**src/rtl/cdb_pkg.sv**
```systemverilog
// Shared CDB definitions: unit indices, default widths and the broadcast bus type.
// CDB consumers reuse cdb_bus_t to snoop the registered broadcast.
package cdb_pkg;

  localparam int NUM_CDB_UNITS = 4;
  localparam int CDB_TAG_W     = 6;
  localparam int CDB_DATA_W    = 32;

  typedef enum logic [1:0] {
    CDB_ALU = 2'd0,
    CDB_MUL = 2'd1,
    CDB_DIV = 2'd2,
    CDB_AGU = 2'd3
  } cdb_unit_e;

  typedef struct packed {
    logic                  valid;
    logic [CDB_TAG_W-1:0]  tag;
    logic [CDB_DATA_W-1:0] data;
  } cdb_bus_t;

endpackage

```
**src/rtl/cdb_rr_picker.sv**
```systemverilog
// Combinational CDB winner picker: one-hot grant plus winner index from a 4-bit request.
// CDB_ARB_RR_EN selects round-robin from ptr_i; otherwise fixed priority DIV > MUL > AGU > ALU.
module cdb_rr_picker
  import cdb_pkg::*;
(
  input  logic [NUM_CDB_UNITS-1:0] req_i,
  input  logic [1:0]               ptr_i,
  output logic [NUM_CDB_UNITS-1:0] gnt_o,
  output logic [1:0]               winner_o
);

`ifdef CDB_ARB_RR_EN
  always_comb begin : rr_search
    logic       found;
    logic [1:0] idx;
    gnt_o    = '0;
    winner_o = 2'd0;
    found    = 1'b0;
    idx      = 2'd0;
    // Walk ptr, ptr+1, ... and let the 2-bit index wrap naturally.
    for (int i = 0; i < NUM_CDB_UNITS; i++) begin
      idx = ptr_i + 2'(i);
      if (!found && req_i[idx]) begin
        found      = 1'b1;
        gnt_o[idx] = 1'b1;
        winner_o   = idx;
      end
    end
  end
`else
  logic unused_ptr;
  assign unused_ptr = ^ptr_i;

  always_comb begin
    gnt_o    = '0;
    winner_o = 2'd0;
    if (req_i[CDB_DIV]) begin
      gnt_o[CDB_DIV] = 1'b1;
      winner_o       = CDB_DIV;
    end else if (req_i[CDB_MUL]) begin
      gnt_o[CDB_MUL] = 1'b1;
      winner_o       = CDB_MUL;
    end else if (req_i[CDB_AGU]) begin
      gnt_o[CDB_AGU] = 1'b1;
      winner_o       = CDB_AGU;
    end else if (req_i[CDB_ALU]) begin
      gnt_o[CDB_ALU] = 1'b1;
      winner_o       = CDB_ALU;
    end
  end
`endif

endmodule

```
**src/rtl/cdb_arbiter.sv**
```systemverilog
// Common Data Bus arbiter: grants one of ALU/MUL/DIV/AGU per cycle and registers the winner.
// CDB_ARB_RR_EN enables round-robin with a priority pointer; default build is fixed priority.
module cdb_arbiter
  import cdb_pkg::*;
#(
  parameter int DATA_W = CDB_DATA_W,
  parameter int TAG_W  = CDB_TAG_W
) (
  input  logic              clk,
  input  logic              rst,
  input  logic              alu_req,
  input  logic              mul_req,
  input  logic              div_req,
  input  logic              agu_req,
  input  logic [TAG_W-1:0]  alu_tag,
  input  logic [TAG_W-1:0]  mul_tag,
  input  logic [TAG_W-1:0]  div_tag,
  input  logic [TAG_W-1:0]  agu_tag,
  input  logic [DATA_W-1:0] alu_data,
  input  logic [DATA_W-1:0] mul_data,
  input  logic [DATA_W-1:0] div_data,
  input  logic [DATA_W-1:0] agu_data,
  output logic              alu_gnt,
  output logic              mul_gnt,
  output logic              div_gnt,
  output logic              agu_gnt,
  output logic              cdb_valid,
  output logic [TAG_W-1:0]  cdb_tag,
  output logic [DATA_W-1:0] cdb_data
);

  // Handshake: a unit with req high sees gnt in the same cycle and its result
  // is consumed at the next posedge; gnt is never raised without req.
  logic [NUM_CDB_UNITS-1:0] req_vec;
  logic [NUM_CDB_UNITS-1:0] pick_gnt;
  logic [NUM_CDB_UNITS-1:0] gnt_vec;
  logic [1:0]               winner;
  logic [1:0]               ptr;
  logic                     handshake;

  assign req_vec = {agu_req, div_req, mul_req, alu_req};

  cdb_rr_picker u_picker (
    .req_i    (req_vec),
    .ptr_i    (ptr),
    .gnt_o    (pick_gnt),
    .winner_o (winner)
  );

  assign gnt_vec   = rst ? '0 : pick_gnt;
  assign alu_gnt   = gnt_vec[CDB_ALU];
  assign mul_gnt   = gnt_vec[CDB_MUL];
  assign div_gnt   = gnt_vec[CDB_DIV];
  assign agu_gnt   = gnt_vec[CDB_AGU];
  assign handshake = |gnt_vec;

`ifdef CDB_ARB_RR_EN
  logic [1:0] ptr_q;
  logic [1:0] ptr_d;

  always_comb begin
    ptr_d = ptr_q;
    if (handshake) ptr_d = winner + 2'd1;
  end

  always_ff @(posedge clk or posedge rst) begin
    if (rst) ptr_q <= 2'd0;
    else     ptr_q <= ptr_d;
  end

  assign ptr = ptr_q;
`else
  assign ptr = 2'd0;
`endif

  logic [TAG_W-1:0]  sel_tag;
  logic [DATA_W-1:0] sel_data;

  always_comb begin
    sel_tag  = alu_tag;
    sel_data = alu_data;
    case (cdb_unit_e'(winner))
      CDB_ALU: begin sel_tag = alu_tag; sel_data = alu_data; end
      CDB_MUL: begin sel_tag = mul_tag; sel_data = mul_data; end
      CDB_DIV: begin sel_tag = div_tag; sel_data = div_data; end
      CDB_AGU: begin sel_tag = agu_tag; sel_data = agu_data; end
      default: begin sel_tag = alu_tag; sel_data = alu_data; end
    endcase
  end

  logic              valid_q, valid_d;
  logic [TAG_W-1:0]  tag_q, tag_d;
  logic [DATA_W-1:0] data_q, data_d;

  // Tag and data hold across idle cycles; only valid drops.
  always_comb begin
    valid_d = handshake;
    tag_d   = tag_q;
    data_d  = data_q;
    if (handshake) begin
      tag_d  = sel_tag;
      data_d = sel_data;
    end
  end

  always_ff @(posedge clk or posedge rst) begin
    if (rst) begin
      valid_q <= 1'b0;
      tag_q   <= '0;
      data_q  <= '0;
    end else begin
      valid_q <= valid_d;
      tag_q   <= tag_d;
      data_q  <= data_d;
    end
  end

  assign cdb_valid = valid_q;
  assign cdb_tag   = tag_q;
  assign cdb_data  = data_q;

endmodule

```
**config.mk**
```make
export PLATFORM = asap7
export DESIGN_NAME = cdb_arbiter
export DESIGN_NICKNAME = d
export VERILOG_FILES = /design/src/rtl/cdb_pkg.sv /design/src/rtl/cdb_rr_picker.sv /design/src/rtl/cdb_arbiter.sv
export SDC_FILE = /design/constraint.sdc
export NUM_CORES = 1
export LEC_CHECK = 0
export ABC_CLOCK_PERIOD_IN_PS = 490
export BUFFER_PORTS_ARGS = -buffer_cell BUFx3_ASAP7_75t_R
export CAP_MARGIN = 0
export CELL_PAD_IN_SITES_DETAIL_PLACEMENT = 0
export CELL_PAD_IN_SITES_GLOBAL_PLACEMENT = 1
export CORE_AREA = 1 1 13.6 11.3
export CORNER = BC
export DETAILED_ROUTE_END_ITERATION = 8
export DIE_AREA = 0 0 14.6 12.3
export PLACE_DENSITY = 0.84
export SYNTH_ARGS = -nofsm -noshare
export SYNTH_HDL_FRONTEND = slang
export SYNTH_SLANG_ARGS = --single-unit
```
**constraint.sdc**
```tcl
# times in ps, capacitances in fF
create_clock -name clk -period 490 [get_ports clk]
set_input_delay 98 -clock clk [delete_from_list [all_inputs] [get_ports clk]]
set_output_delay 98 -clock clk [all_outputs]
set_load 0.5 [all_outputs]
```
==> out/results.txt, run 1 <==
Num CTS Buffers: 5
Run status: finished, final reports clean
Measured slew at the worst slew-check pin: 149.9 ps
Largest net degree at the start of global routing: 42
Synth top cells by count: 64 x INVx1, 41 x AO21x1, 39 x DFFASRHQNx1, 31 x AND3x1, 24 x OA22x2
CTS tree: built
Post-layout minimum cycle time: 336.3 ps
Count leader, synth: INVx1
Non-Filler Instances: 628
FF+latch count, synth: 39
Fin nets: 712
Hold Crit Class: reg -> reg
Yosys warns: 1
M3 usage: 0.1573
Clock slew at reported path FFs: 17 ps
Die Ht: 12.30 µm
Setup violators final: 0
FP Rows: 37
Top-Level Pins: 201
Die ar.: 179.6 µm²
DR iter-0 viols: 118
Leakage: 31.47 nW
Fill cells: 695
Max_slew headroom: 0.5317
GR Util M2: 0.2151
First-pass GRT wire length: 2118 µm
Power Dens Cells: 5797 mW/mm²
Post-synth cell types: 20
Clk buf depth: 2
RSZ-0062 raised after global routing: false
Crit-path leading delay family: buffers and inverters
Worst-Skew Late Latency: 41 ps
Layout cell share with drive strength beyond 1: 0.4386
CP bufs+invs: 2
IO buf count: 200
Post-synth top flop: DFFASRHQNx1
CP Data Arrival Time: 364 ps
Tcrit/Tclk final: 0.6863
Grt ovf: 0
Final HPWL DP: 1077 µm
Worst Skew: 0 ps
Worst EP required: 517 ps
Seq/Total Area, Yosys: 0.3411
Ant diodes: 0
Router iterations before antenna repair: 4
Setup TNS Final: 0 ps
Max incr delay on CP: 67 ps
R2R Setup Slk: 409 ps
GP Congestion: 0.5907
Post-synth top area cell: DFFASRHQNx1
Post-Syn Area: 43.35 µm²
WHS: 38.19 ps
Hold_buf cts: 0
Synth-to-layout area growth: 45.75%
Drt total wl: 1377 µm
Clock Sinks: 39
Initial Utilization: 0.3463
Synth top area cells: DFFASRHQNx1 34%, AO21x1 8.3%, OA22x2 8.1%, AO221x1 6.7%, INVx1 6.5%
Total track usage: 0.09307
Die width: 14.60 µm
Max_cap viols: 0
Top Usage Layer GRT: M2
Clk root buf: BUFx4
Crit Path Max Fanout: 35
DR DRC count: 0
Critical path class: in -> reg
Placed Cells: 621
Critical Path Source Type: input pin
Drt wl/cell: 2.193 µm
Vias in the first global route: 4162
Synth top area share: 0.3411
Via/cell ratio: 6.639
Peak supply drop: 1.754 mV
M4 Resource Use GR: 0.05198
Slew Limit Fails: 0
Crit end category: register
Area occupied by multi-input gates: 22.64 µm²
Gate Count Post-Synth: 336
Post-CTS setup buffer count: 0
Async SR Flop Fraction: 1.000
Via count: 4169
H-tree lvl count: 2
Syn_area_per_cell: 0.1290 µm²
Utilization of the core after routing: 0.5048
Achievable frequency: 2974 MHz
Post_cts resized: 0
Core Area: 125.2 µm²
Hold Vio Cnt, Final: 0
Final ANT Viol Nets: 0
Storage cell area: 14.78 µm²
Crit path cell chain: BUFx3 > NOR3x2 > AO21x2 > INVx2 > OA22x2
Crit-path slowest cell: INVx2
==> layout by cell type (no fill, tap or decap), types with 2 or more instances in the layout <==
cell,count
AND2x2,2
AND3x1,31
AO21x1,40
AO221x1,20
AOI21x1,16
AOI22x1,16
BUFx3,207
BUFx4,5
DFFASRHQNx1,39
INVx1,64
NAND2x1,10
NOR2x1,10
OA22x2,24
OAI21x1,10
OAI22x1,16
TIEHIx1,39
==> state kept, by name, summed over array words and instances (netlist names) <==
signal and count:
cdb_tag 6, cdb_data 32, cdb_valid 1
==> path summary, 6_finish.rpt <==
path	from	to	cells past startpoint
max	agu_req	cdb_data[13]$_DFFE_PP0P_	5
min	cdb_data[17]$_DFFE_PP0P_	cdb_data[17]$_DFFE_PP0P_	1
max reg2reg	cdb_tag[5]$_DFFE_PP0P_	cdb_tag[5]$_DFFE_PP0P_	2
min reg2reg	cdb_data[17]$_DFFE_PP0P_	cdb_data[17]$_DFFE_PP0P_	1
max in group asynchronous	rst	cdb_data[5]$_DFFE_PP0P_	3
min in group asynchronous	rst	cdb_tag[3]$_DFFE_PP0P_	2
==> layout make-up <==
class / count / share of cell area
Clock buffer: 7 / 0.01454
Inverter: 65 / 0.04523
Multi-Input combinational cell: 197 / 0.3584
Sequential cell: 39 / 0.2340
Tap cell: 74 / 0.03416
Tie cell: 39 / 0.02700
Timing Repair Buffer: 207 / 0.2866
==> cells by family after synthesis <==
| family | count (synthesis) | share of synthesized area |
|---|---|---|
| buffers and inverters | 99 | 0.1359 |
| DFF | 39 | 0.3411 |
| other | 1 | 0.001009 |
| AOI/OAI and AO/OA | 143 | 0.4083 |
| and+or+nand+nor | 54 | 0.1137 |
==> per-layer routing <==
| layer | share of wire | wire length (µm) |
|---|---|---|
| M7 | 0 | 0 |
| M6 | 0 | 0 |
| M5 | 0.073 | 101 |
| M4 | 0.16 | 218 |
| M3 | 0.39 | 534 |
| M2 | 0.38 | 522 |
==> metrics by stage <==
stage	area, µm²	worst slack, ps	power (mW)
final	63.18	153.7	0.3662
after global routing	63.18	147.1	0.3799
after CTS	63.18	168.8	0.3687
after detailed placement	62.26	128.0	0.2835
after global placement	62.26	135.7	0.2821
after floorplan	45.01	167.4	0.2135
==> power by group <==
group,switching (mW),internal (mW)
Clock,0.0383,0.0473
Combinational,0.0633,0.0859
Sequential,0.0101,0.121
Note: power is estimated with default switching activity, not from simulation.
==> run 2: changes to the inputs <==
==> config.mk (replaced) <==
export PLATFORM = asap7
export DESIGN_NAME = cdb_arbiter
export DESIGN_NICKNAME = d
export VERILOG_FILES = /design/src/rtl/cdb_pkg.sv /design/src/rtl/cdb_rr_picker.sv /design/src/rtl/cdb_arbiter.sv
export SDC_FILE = /design/constraint.sdc
export NUM_CORES = 1
export LEC_CHECK = 0
export ABC_CLOCK_PERIOD_IN_PS = 280
export BUFFER_PORTS_ARGS = -buffer_cell BUFx3_ASAP7_75t_R
export CAP_MARGIN = 0
export CELL_PAD_IN_SITES_DETAIL_PLACEMENT = 0
export CELL_PAD_IN_SITES_GLOBAL_PLACEMENT = 1
export CORE_AREA = 1 1 14.6 12.1
export CORNER = BC
export DETAILED_ROUTE_END_ITERATION = 8
export DIE_AREA = 0 0 15.6 13.1
export PLACE_DENSITY = 0.77
export SYNTH_ARGS = -nofsm -noshare
export SYNTH_HDL_FRONTEND = slang
export SYNTH_SLANG_ARGS = --single-unit
==> constraint.sdc (replaced) <==
# times in ps, capacitances in fF
create_clock -name clk -period 280 [get_ports clk]
set_input_delay 56 -clock clk [delete_from_list [all_inputs] [get_ports clk]]
set_output_delay 56 -clock clk [all_outputs]
set_load 0.5 [all_outputs]
==> run 2 against run 1 <==
Non-clock buffer count increased by 5. Power up 73%. Clock skew is the same. Combinational power increased by 75%. Sequential share of layout area shrank 0.24 points. Clock power is 68% higher. Flip-flop and latch count unchanged. Largest power group unchanged. Routed wire length is 2.5% higher.
==> out/results.txt, run 2 (same netlist as run 1, synthesis figures left out) <==
IO buf count: 200
Setup TNS Final: 0 ps
Worst EP required: 224 ps
Fill cells: 771
Peak supply drop: 2.223 mV
M2 WL: 513 µm
Top-Level Pins: 201
Total track usage: 0.08405
Clock slew at reported path FFs: 18 ps
Max incr delay on CP: 29 ps
Grt ovf: 0
Via count: 4235
Most frequent cells in the layout: 211 x BUFx3, 64 x INVx1, 40 x AO21x1
Storage cell area: 14.78 µm²
Crit Path Max Fanout: 25
DR DRC count: 0
Crit end category: output port
First-pass GRT wire length: 2169 µm
Post-route setup slack: 49.21 ps
Run status: finished, final reports clean
Non-Filler Instances: 640
Most common cell on crit path: BUFx3
Fin area: 63.82 µm²
DR iter-0 viols: 103
Hold Vio Cnt, Final: 0
H-tree lvl count: 2
Router iterations before antenna repair: 4
Initial Utilization: 0.2961
Fin nets: 717
Area occupied by multi-input gates: 22.64 µm²
RSZ-0062 raised after global routing: false
CTS tree: built
Measured slew at the worst slew-check pin: 99.16 ps
M4 routed WL: 219 µm
Hold Crit Class: in -> reg
Max_cap viols: 0
Vias in the first global route: 4319
Place WS: 50.87 ps
Clk root buf: BUFx4
DR WL M3: 572 µm
Die width: 15.60 µm
Achievable frequency: 4333 MHz
Power Dens Cells: 9955 mW/mm²
Final ANT Viol Nets: 0
Synth-to-layout area growth: 47.23%
Post-CTS setup buffer count: 0
Drt wl/cell: 2.206 µm
Largest net degree at the start of global routing: 32
Flip-flop count of the largest register after layout: 32
Critical path class: in -> out
Max_slew headroom: 0.6901
Tcrit/Tclk final: 0.8243
Crit-path slowest cell: BUFx3
Final HPWL DP: 1123 µm
Critical Path Source Type: input pin
Num CTS Buffers: 5
Ant diodes: 0
Layout cell share with drive strength beyond 1: 0.4446
Via/cell ratio: 6.617
Worst-Skew Late Latency: 41 ps
Die ar.: 204.4 µm²
Drt total wl: 1412 µm
Crit path cell chain: BUFx3 > NOR3x2 > BUFx3 > AND3x1 > BUFx3
CP Data Arrival Time: 175 ps
Post-layout minimum cycle time: 230.8 ps
Die Ht: 13.10 µm
Clock Sinks: 39
Top routing layer in use: M5
Clk buf depth: 2
Leakage: 31.82 nW
Placed Area: 62.93 µm²
Placed Cells: 632
Hold_buf cts: 0
Most common cell after layout, fill and taps aside: BUFx3
Worst Skew: 0 ps
Post_cts resized: 0
Core Area: 146.4 µm²
FP Rows: 40
Slew Limit Fails: 0
GP Congestion: 0.5918
Setup violators final: 0
## run 2: changes by cell type in the layout (fill, tap and decap cells not counted), sizes merged
cell	change
BUF	+6
## run 2: power breakdown
part	internal [mW]	switching (mW)	total, mW
Combinational	0.151	0.111	0.261
Sequential	0.212	0.0179	0.230
Clock	0.0759	0.0680	0.144
Total	0.439	0.197	0.635
## run 2: layout make-up
type / count / area share
well taps: 80 / 0.03655
repair buffers: 212 / 0.2915
multi-input cells: 197 / 0.3548
clock buffers: 8 / 0.01394
tie cells: 39 / 0.02673
inverters: 65 / 0.04478
flip-flops and latches: 39 / 0.2317
## run 2: per-stage QoR
stage / hold WS [ps] / util / total power [mW]
final: 26.37 / 0.4360 / 0.6353
after detailed placement: 38.30 / 0.4299 / 0.4978
after global routing: 24.63 / 0.4360 / 0.6603
after global placement: 38.04 / 0.4299 / 0.4960
after CTS: 25.48 / 0.4360 / 0.6411
after floorplan: 36.89 / - / 0.3737
## run 2: critical path: cells and delay by family
family	cells	cell delay, ps
buffers and inverters	3	68
AND/OR/NAND/NOR	2	41
## run 2: worst paths after layout
kind,from,end,slack (ps),cells after the start
hold / removal,div_data[14],cdb_data[14]$_DFFE_PP0P_,26,3
min in group asynchronous,rst,cdb_data[26]$_DFFE_PP0P_,30,2
max in group asynchronous,rst,cdb_tag[1]$_DFFE_PP0P_,194,3
setup / recovery,agu_req,alu_gnt,49,5
hold reg to reg,cdb_data[24]$_DFFE_PP0P_,cdb_data[24]$_DFFE_PP0P_,38,1
setup reg to reg,cdb_data[22]$_DFFE_PP0P_,cdb_data[22]$_DFFE_PP0P_,199,2
## run 2: layer usage
layer  vias to the layer above  global-route usage
M7                           -                   0
M6                           0                   0
M5                           0             0.03438
M4                         103             0.05022
M3                         346              0.1490
M2                        2202              0.1833
M1                        1584                   -
